File: src/rtl/fpga_cfg_loader_if.sv
// Config-word stream into the loader plus the per-column shift/commit strobes it drives into the
// CLB tile array.
interface fpga_cfg_loader_if #(
  parameter int unsigned NUM_COLS = 2,
  parameter int unsigned WORD_W   = 32
);
  logic [WORD_W-1:0]   in_data;
  logic                in_valid;
  logic                in_ready;
  logic [NUM_COLS-1:0] shift_enable;
  logic [NUM_COLS-1:0] shift_in_hard;
  logic [NUM_COLS-1:0] set_hard;

  modport master (
    output in_data,
    output in_valid,
    input  in_ready,
    input  shift_enable,
    input  shift_in_hard,
    input  set_hard
  );

  modport slave (
    input  in_data,
    input  in_valid,
    output in_ready,
    output shift_enable,
    output shift_in_hard,
    output set_hard
  );
endinterface

File: src/rtl/fpga_cfg_loader.sv
// Bitstream loader: serializes config words LSB-first into per-column hard shift chains (column 0
// first, each column starting on a fresh word) and then commits all columns with one set_hard.
module fpga_cfg_loader #(
  parameter int unsigned NUM_ROWS      = 2,
  parameter int unsigned NUM_COLS      = 2,
  parameter int unsigned TILE_CFG_BITS = 40,
  parameter int unsigned WORD_W        = 32
) (
  input  logic             clk,
  input  logic             rst,
  input  logic             start,
  input  logic             abort,
  fpga_cfg_loader_if.slave cfg,
  output logic             busy,
  output logic             done,
  output logic             aborted
);
  localparam int unsigned COL_BITS = NUM_ROWS * TILE_CFG_BITS;
  localparam int unsigned CBW      = $clog2(COL_BITS + 1);
  localparam int unsigned WBW      = $clog2(WORD_W);
  localparam int unsigned CLW      = $clog2(NUM_COLS + 1);

  localparam logic [CBW-1:0] LastColBit  = CBW'(COL_BITS - 1);
  localparam logic [WBW-1:0] LastWordBit = WBW'(WORD_W - 1);
  localparam logic [CLW-1:0] LastCol     = CLW'(NUM_COLS - 1);

  typedef enum logic [2:0] {StIdle, StFetch, StShift, StCommit, StDone} state_e;

  state_e              st_q, st_d;
  logic [CLW-1:0]      col_q, col_d;
  logic [CBW-1:0]      col_bits_q, col_bits_d;
  logic [WBW-1:0]      wbit_q, wbit_d;
  logic [WORD_W-1:0]   word_q, word_d;
  logic [NUM_COLS-1:0] shift_en_q, shift_en_d;
  logic [NUM_COLS-1:0] shift_in_q, shift_in_d;
  logic [NUM_COLS-1:0] set_hard_q, set_hard_d;
  logic                busy_d, done_d, aborted_d;
  logic                accept;

  // Abort must block a same-cycle handshake, so in_ready is the only combinational output.
  assign cfg.in_ready = (st_q == StFetch) && !abort;
  assign accept       = cfg.in_ready && cfg.in_valid;

  always_comb begin
    st_d       = st_q;
    col_d      = col_q;
    col_bits_d = col_bits_q;
    wbit_d     = wbit_q;
    word_d     = word_q;
    aborted_d  = 1'b0;

    if (abort && (st_q != StIdle)) begin
      st_d       = StIdle;
      col_d      = '0;
      col_bits_d = '0;
      wbit_d     = '0;
      aborted_d  = 1'b1;
    end else begin
      unique case (st_q)
        StIdle: begin
          if (start) begin
            st_d       = StFetch;
            col_d      = '0;
            col_bits_d = '0;
          end
        end
        StFetch: begin
          if (accept) begin
            word_d = cfg.in_data;
            wbit_d = '0;
            st_d   = StShift;
          end
        end
        StShift: begin
          wbit_d     = wbit_q + 1'b1;
          col_bits_d = col_bits_q + 1'b1;
          if (col_bits_q == LastColBit) begin
            // Column full: drop any padding left in the word, next column starts on a new word.
            col_bits_d = '0;
            wbit_d     = '0;
            col_d      = col_q + 1'b1;
            st_d       = (col_q == LastCol) ? StCommit : StFetch;
          end else if (wbit_q == LastWordBit) begin
            st_d = StFetch;
          end
        end
        StCommit: st_d = StDone;
        StDone:   st_d = StIdle;
        default:  st_d = StIdle;
      endcase
    end
  end

  // Outputs are decoded from the next state so the registered strobes line up with the state.
  always_comb begin
    shift_en_d = '0;
    for (int unsigned c = 0; c < NUM_COLS; c++) begin
      shift_en_d[c] = (st_d == StShift) && (col_d == CLW'(c));
    end
    shift_in_d = shift_en_d & {NUM_COLS{word_d[wbit_d]}};
    set_hard_d = {NUM_COLS{st_d == StCommit}};
    busy_d     = (st_d != StIdle);
    done_d     = (st_d == StDone);
  end

  always_ff @(posedge clk) begin
    if (rst) begin
      st_q       <= StIdle;
      col_q      <= '0;
      col_bits_q <= '0;
      wbit_q     <= '0;
      word_q     <= '0;
      shift_en_q <= '0;
      shift_in_q <= '0;
      set_hard_q <= '0;
      busy       <= 1'b0;
      done       <= 1'b0;
      aborted    <= 1'b0;
    end else begin
      st_q       <= st_d;
      col_q      <= col_d;
      col_bits_q <= col_bits_d;
      wbit_q     <= wbit_d;
      word_q     <= word_d;
      shift_en_q <= shift_en_d;
      shift_in_q <= shift_in_d;
      set_hard_q <= set_hard_d;
      busy       <= busy_d;
      done       <= done_d;
      aborted    <= aborted_d;
    end
  end

  assign cfg.shift_enable  = shift_en_q;
  assign cfg.shift_in_hard = shift_in_q;
  assign cfg.set_hard      = set_hard_q;
endmodule

File: src/flat_wrapper.sv
// flat-port wrapper written by rule: the top's interface ports become plain ports
module fpga_cfg_loader_flat 
#(
  parameter int unsigned NUM_ROWS      = 2,
  parameter int unsigned NUM_COLS      = 2,
  parameter int unsigned TILE_CFG_BITS = 40,
  parameter int unsigned WORD_W        = 32
)
  (clk, rst, start, abort, busy, done, aborted, cfg_in_data, cfg_in_valid, cfg_in_ready, cfg_shift_enable, cfg_shift_in_hard, cfg_set_hard);
  fpga_cfg_loader_if #(.NUM_COLS(NUM_COLS), .WORD_W(WORD_W)) cfg_i ();
  input  logic clk;
  input  logic rst;
  input  logic start;
  input  logic abort;
  output logic busy;
  output logic done;
  output logic aborted;
  input wire logic [$bits(cfg_i.in_data)-1:0] cfg_in_data;
  input wire logic [$bits(cfg_i.in_valid)-1:0] cfg_in_valid;
  output wire logic [$bits(cfg_i.in_ready)-1:0] cfg_in_ready;
  output wire logic [$bits(cfg_i.shift_enable)-1:0] cfg_shift_enable;
  output wire logic [$bits(cfg_i.shift_in_hard)-1:0] cfg_shift_in_hard;
  output wire logic [$bits(cfg_i.set_hard)-1:0] cfg_set_hard;
  assign cfg_i.in_data = cfg_in_data;
  assign cfg_i.in_valid = cfg_in_valid;
  assign cfg_in_ready = cfg_i.in_ready;
  assign cfg_shift_enable = cfg_i.shift_enable;
  assign cfg_shift_in_hard = cfg_i.shift_in_hard;
  assign cfg_set_hard = cfg_i.set_hard;
  fpga_cfg_loader #(.NUM_ROWS(NUM_ROWS), .NUM_COLS(NUM_COLS), .TILE_CFG_BITS(TILE_CFG_BITS), .WORD_W(WORD_W)) u_core (.clk(clk), .rst(rst), .start(start), .abort(abort), .cfg(cfg_i), .busy(busy), .done(done), .aborted(aborted));
endmodule
File: config.mk
export PLATFORM = asap7
export DESIGN_NAME = fpga_cfg_loader_flat
export DESIGN_NICKNAME = d
export VERILOG_FILES = /design/src/rtl/fpga_cfg_loader_if.sv /design/src/rtl/fpga_cfg_loader.sv /design/src/flat_wrapper.sv
export SDC_FILE = /design/constraint.sdc
export NUM_CORES = 1
export LEC_CHECK = 0
export BUFFER_PORTS_ARGS = -buffer_cell BUFx2_ASAP7_75t_R
export CAP_MARGIN = 10
export CORE_ASPECT_RATIO = 1.25
export CORE_MARGIN = 2.5
export CORE_UTILIZATION = 58
export CORNER = BC
export DETAILED_ROUTE_END_ITERATION = 8
export PLACE_DENSITY = 0.84
export SLEW_MARGIN = 15
export SYNTH_ARGS = -nofsm -noshare
export SYNTH_HDL_FRONTEND = slang
export SYNTH_SLANG_ARGS = --single-unit
File: constraint.sdc
# times in ps, capacitances in fF
create_clock -name clk -period 430 [get_ports clk]
set_clock_uncertainty 10 [all_clocks]
set_input_delay 107.5 -clock clk [delete_from_list [all_inputs] [get_ports clk]]
set_output_delay 107.5 -clock clk [all_outputs]
set_load 2 [all_outputs]
==> flow_metrics.env <==
export IMPL_run_status="complete, no violations"
export IMPL_clkTransAtPathRegs_ps=37
export IMPL_num_rows=35
export IMPL_post_place_ws_ps=74.92
export IMPL_endpoint_kind="register"
export IMPL_cts_repair_resized=0
export IMPL_path_buf_inv=0
export IMPL_dieArea_sq_um=190.8
export IMPL_ys_flop_type="DFFHQNx1"
export IMPL_path_class="reg2reg"
export IMPL_place_area_sq_um=48.43
export IMPL_post_cts_setup_buffers=0
export IMPL_yosysTopAreaCell="DFFHQNx1"
export IMPL_synth_avg_cell_area_sq_um=0.1267
export IMPL_grt_max_degree=39
export IMPL_grt_setup_unrepaired="no"
export IMPL_critPathLaunchType="register"
export IMPL_wl_m3_um=449
export IMPL_wl_m2_um=280
export IMPL_path_delay_family="simple AND/OR/NAND/NOR gates"
export IMPL_powerDensity_mw_per_mm2=7242
export IMPL_chipWidth_um=12.87
export IMPL_ys_seq_area_share_pct=36.40
export IMPL_hold_violations=0
export IMPL_synth_top_area_share_pct=36.40
export IMPL_dr_pass1_iters=2
export IMPL_wire_per_inst_um=1.905
export IMPL_final_nets=422
export IMPL_required_ps=455
export IMPL_r2r_setup_slack_ps=90
export IMPL_min_period_ps=339.6
export IMPL_start_util_pct=61.05
export IMPL_async_flop_share_pct=0
export IMPL_n_antenna_cell=0
export IMPL_cts_buffers=5
export IMPL_power_leakage_uw=0.03077
export IMPL_fp_dieH_um=14.83
export IMPL_synthTopCellsByArea="DFFHQNx1, NOR2x1, NAND2x1"
export IMPL_slowest_delay_ps=69
export IMPL_vias=3119
export IMPL_achievable_frequency_ghz=2.944
export IMPL_tightest_slew_ps=104.7
export IMPL_root_buffer="BUFx2"
export IMPL_finalSetupViolations=0
export IMPL_finalWorstSetupSlack_ps=90.37
export IMPL_grt_ovfl_total=0
export IMPL_syn_inst=354
export IMPL_ctsHoldBuffers=0
export IMPL_cts_tree="built"
export IMPL_routed_wl_um=867
export IMPL_ys_ff_latch=56
export IMPL_layout_drive_gt1_share_pct=35.06
export IMPL_nFillCells=407
export IMPL_hold_class="reg2reg"
export IMPL_drv_slew=0
export IMPL_antenna_left=0
export IMPL_cp_cell_sequence="AND2x4, NAND2x1, OA21x2, OR3x1, NAND2x1, AO211x2, AND5x1, OA21x2"
export IMPL_clk_path_buf_depth=2
export IMPL_viasPerCell=6.855
export IMPL_drc=0
export IMPL_timing_final_crit_share_pct=78.98
export IMPL_setup_tns_ps=0
export IMPL_syn_num_nets=391
export IMPL_drt_iter0_drc=122
export IMPL_crit_fanout=14
export IMPL_drv_cap=0
export IMPL_hold_depth=3
export IMPL_grt_util_all_layers_pct=5.512
export IMPL_core_area_sq_um=73.48
export IMPL_cts_sinks=56
export IMPL_ir_worst_vdd_uv=2234
export IMPL_critPathArrivalTime_ps=364
export IMPL_ff2ff_path_depth=8
export IMPL_htreeDepth=2
export IMPL_place_hpwl_um=674.8
export IMPL_io_pins=47
export IMPL_min_delay_start="u_core.word_q[20]$_SDFF_PP0_"
export IMPL_portBuffers=46
export IMPL_yosys_warnings=1
export IMPL_cp_slowest_cell="DFFHQNx1"
export IMPL_wl_m4_um=79
export IMPL_fin_util_pct=66.61
export IMPL_ys_types=36
export IMPL_fin_area_sq_um=48.95
export IMPL_r2r_start="u_core.st_q[2]$_SDFF_PP0_"
export IMPL_max_slew_margin_pct=67.27
export IMPL_grt_pass1_wl_mm=1.401
export IMPL_hold_end="u_core.word_q[20]$_SDFF_PP0_"
export IMPL_area_growth_pct=9.099
export IMPL_gp_congestion=0.5594
export IMPL_rr_endpoint="u_core.cfg.shift_in_hard[1]$_SDFF_PP0_"
export IMPL_syn_area_sq_um=44.86
export IMPL_clkLatencyLatePin_ps=44
export IMPL_grt_pass1_vias=2921
## worst min-delay path, stage by stage (launching register included)
cell,delay [ps]
DFFHQNx1,41
NAND2x1,7
OAI21x1,7
NOR2x1,6
## layout make-up
cell class / count / area [sq um] / area share (%)
multi-input cells: 248 / 25.27 / 51.62
clock inverters: 2 / 0.1458 / 0.2979
inverters: 25 / 1.123 / 2.294
well taps: 70 / 2.041 / 4.170
clock buffers: 5 / 0.3645 / 0.7447
repair buffers: 49 / 3.674 / 7.507
flip-flops and latches: 56 / 16.33 / 33.36
## worst max path at each step
stage	from	endpoint	slack [ps]	cells past startpoint
3_5_place_dp	abort	u_core.cfg.shift_in_hard[0]$_SDFF_PP0_	75	10
4_1_cts	u_core.st_q[2]$_SDFF_PP0_	u_core.cfg.shift_in_hard[1]$_SDFF_PP0_	94	8
3_3_place_gp	abort	u_core.cfg.shift_in_hard[1]$_SDFF_PP0_	78	10
2_1_floorplan	abort	u_core.cfg.shift_in_hard[0]$_SDFF_PP0_	85	11
6_report	u_core.st_q[2]$_SDFF_PP0_	u_core.cfg.shift_in_hard[1]$_SDFF_PP0_	90	8
5_1_grt	u_core.st_q[2]$_SDFF_PP0_	u_core.cfg.shift_in_hard[1]$_SDFF_PP0_	84	8
## cells in the mapped netlist (2+ instances only)
library cell,instances
DFFHQNx1,56
NOR2x1,37
NAND2x1,36
INVx1,23
OA21x2,22
AND2x2,21
AOI21x1,17
BUFx2,15
OA211x2,14
OR3x1,14
AND3x1,13
AO21x1,12
AND4x1,10
OR4x1,8
BUFx3,7
OR2x2,6
AND5x1,5
OAI21x1,5
AO221x1,4
AOI211x1,3
BUFx6f,3
OR5x1,3
AND2x4,2
AO211x2,2
INVx2,2
OA22x2,2
OA31x2,2
OR3x2,2
## sequential cells by signal (all words and copies together) (netlist names)
register,count
u_core.col_bits_q,7
u_core.col_q,2
u_core.cfg.shift_in_hard,2
u_core.cfg.set_hard,1
u_core.wbit_q,5
u_core.word_q,32
u_core.aborted,1
u_core.cfg.shift_enable,2
u_core.st_q,3
u_core.busy,1
## layer usage
layer / track usage, % / share of wire (%) / up-vias
M2: 10.67 / 32 / 1618
M5: 2.683 / 6.6 / 0
M1: - / - / 1286
M6: 0 / 0 / 0
M3: 11.31 / 52 / 178
M4: 2.106 / 9.1 / 37
M7: 0 / 0 / -
## power by group
part | leakage (uW) | switching [uW] | internal (uW)
Sequential | 0.00921 | 4.94 | 204
Clock | 0.000315 | 61.1 | 18.9
Combinational | 0.0212 | 34.5 | 30.6
Total | 0.0308 | 101 | 254
## logic make-up (layout without fill, tap and decap cells)
group | Yosys count | count (layout) | synth area share [%]
AOI/OAI and AO/OA | 86 | 86 | 22.72
xor gates and xnor gates | 2 | 2 | 0.7150
buffers and inverters | 50 | 81 | 7.280
DFF | 56 | 56 | 36.40
and+or+nand+nor | 160 | 160 | 32.89
## stage by stage
stage,power (uW),hold WS (ps),cells
6_report,354.4,36.52,455
5_1_grt,364.5,38.96,455
4_1_cts,355.8,36.79,455
3_5_place_dp,281.8,34.94,448
3_3_place_gp,281.4,34.50,448
2_1_floorplan,271.0,33.41,354
## cells in the final DEF, fill, tap and decap left out, types with 2 or more instances in the layout
master    count
DFFHQNx1     56
BUFx2        51
NOR2x1       37
NAND2x1      36
INVx1        23
OA21x2       22
AND2x2       21
AOI21x1      17
OR3x1        14
OA211x2      14
AND3x1       13
AO21x1       12
AND4x1       10
OR4x1         8
OR2x2         6
AND5x1        5
OAI21x1       5
AO221x1       4
OR5x1         3
AOI211x1      3
INVx2         2
AND2x4        2
OR3x2         2
OA31x2        2
AO211x2       2
OA22x2        2
INVx3         2
BUFx3         2
Power figures use the tool's default switching activity.
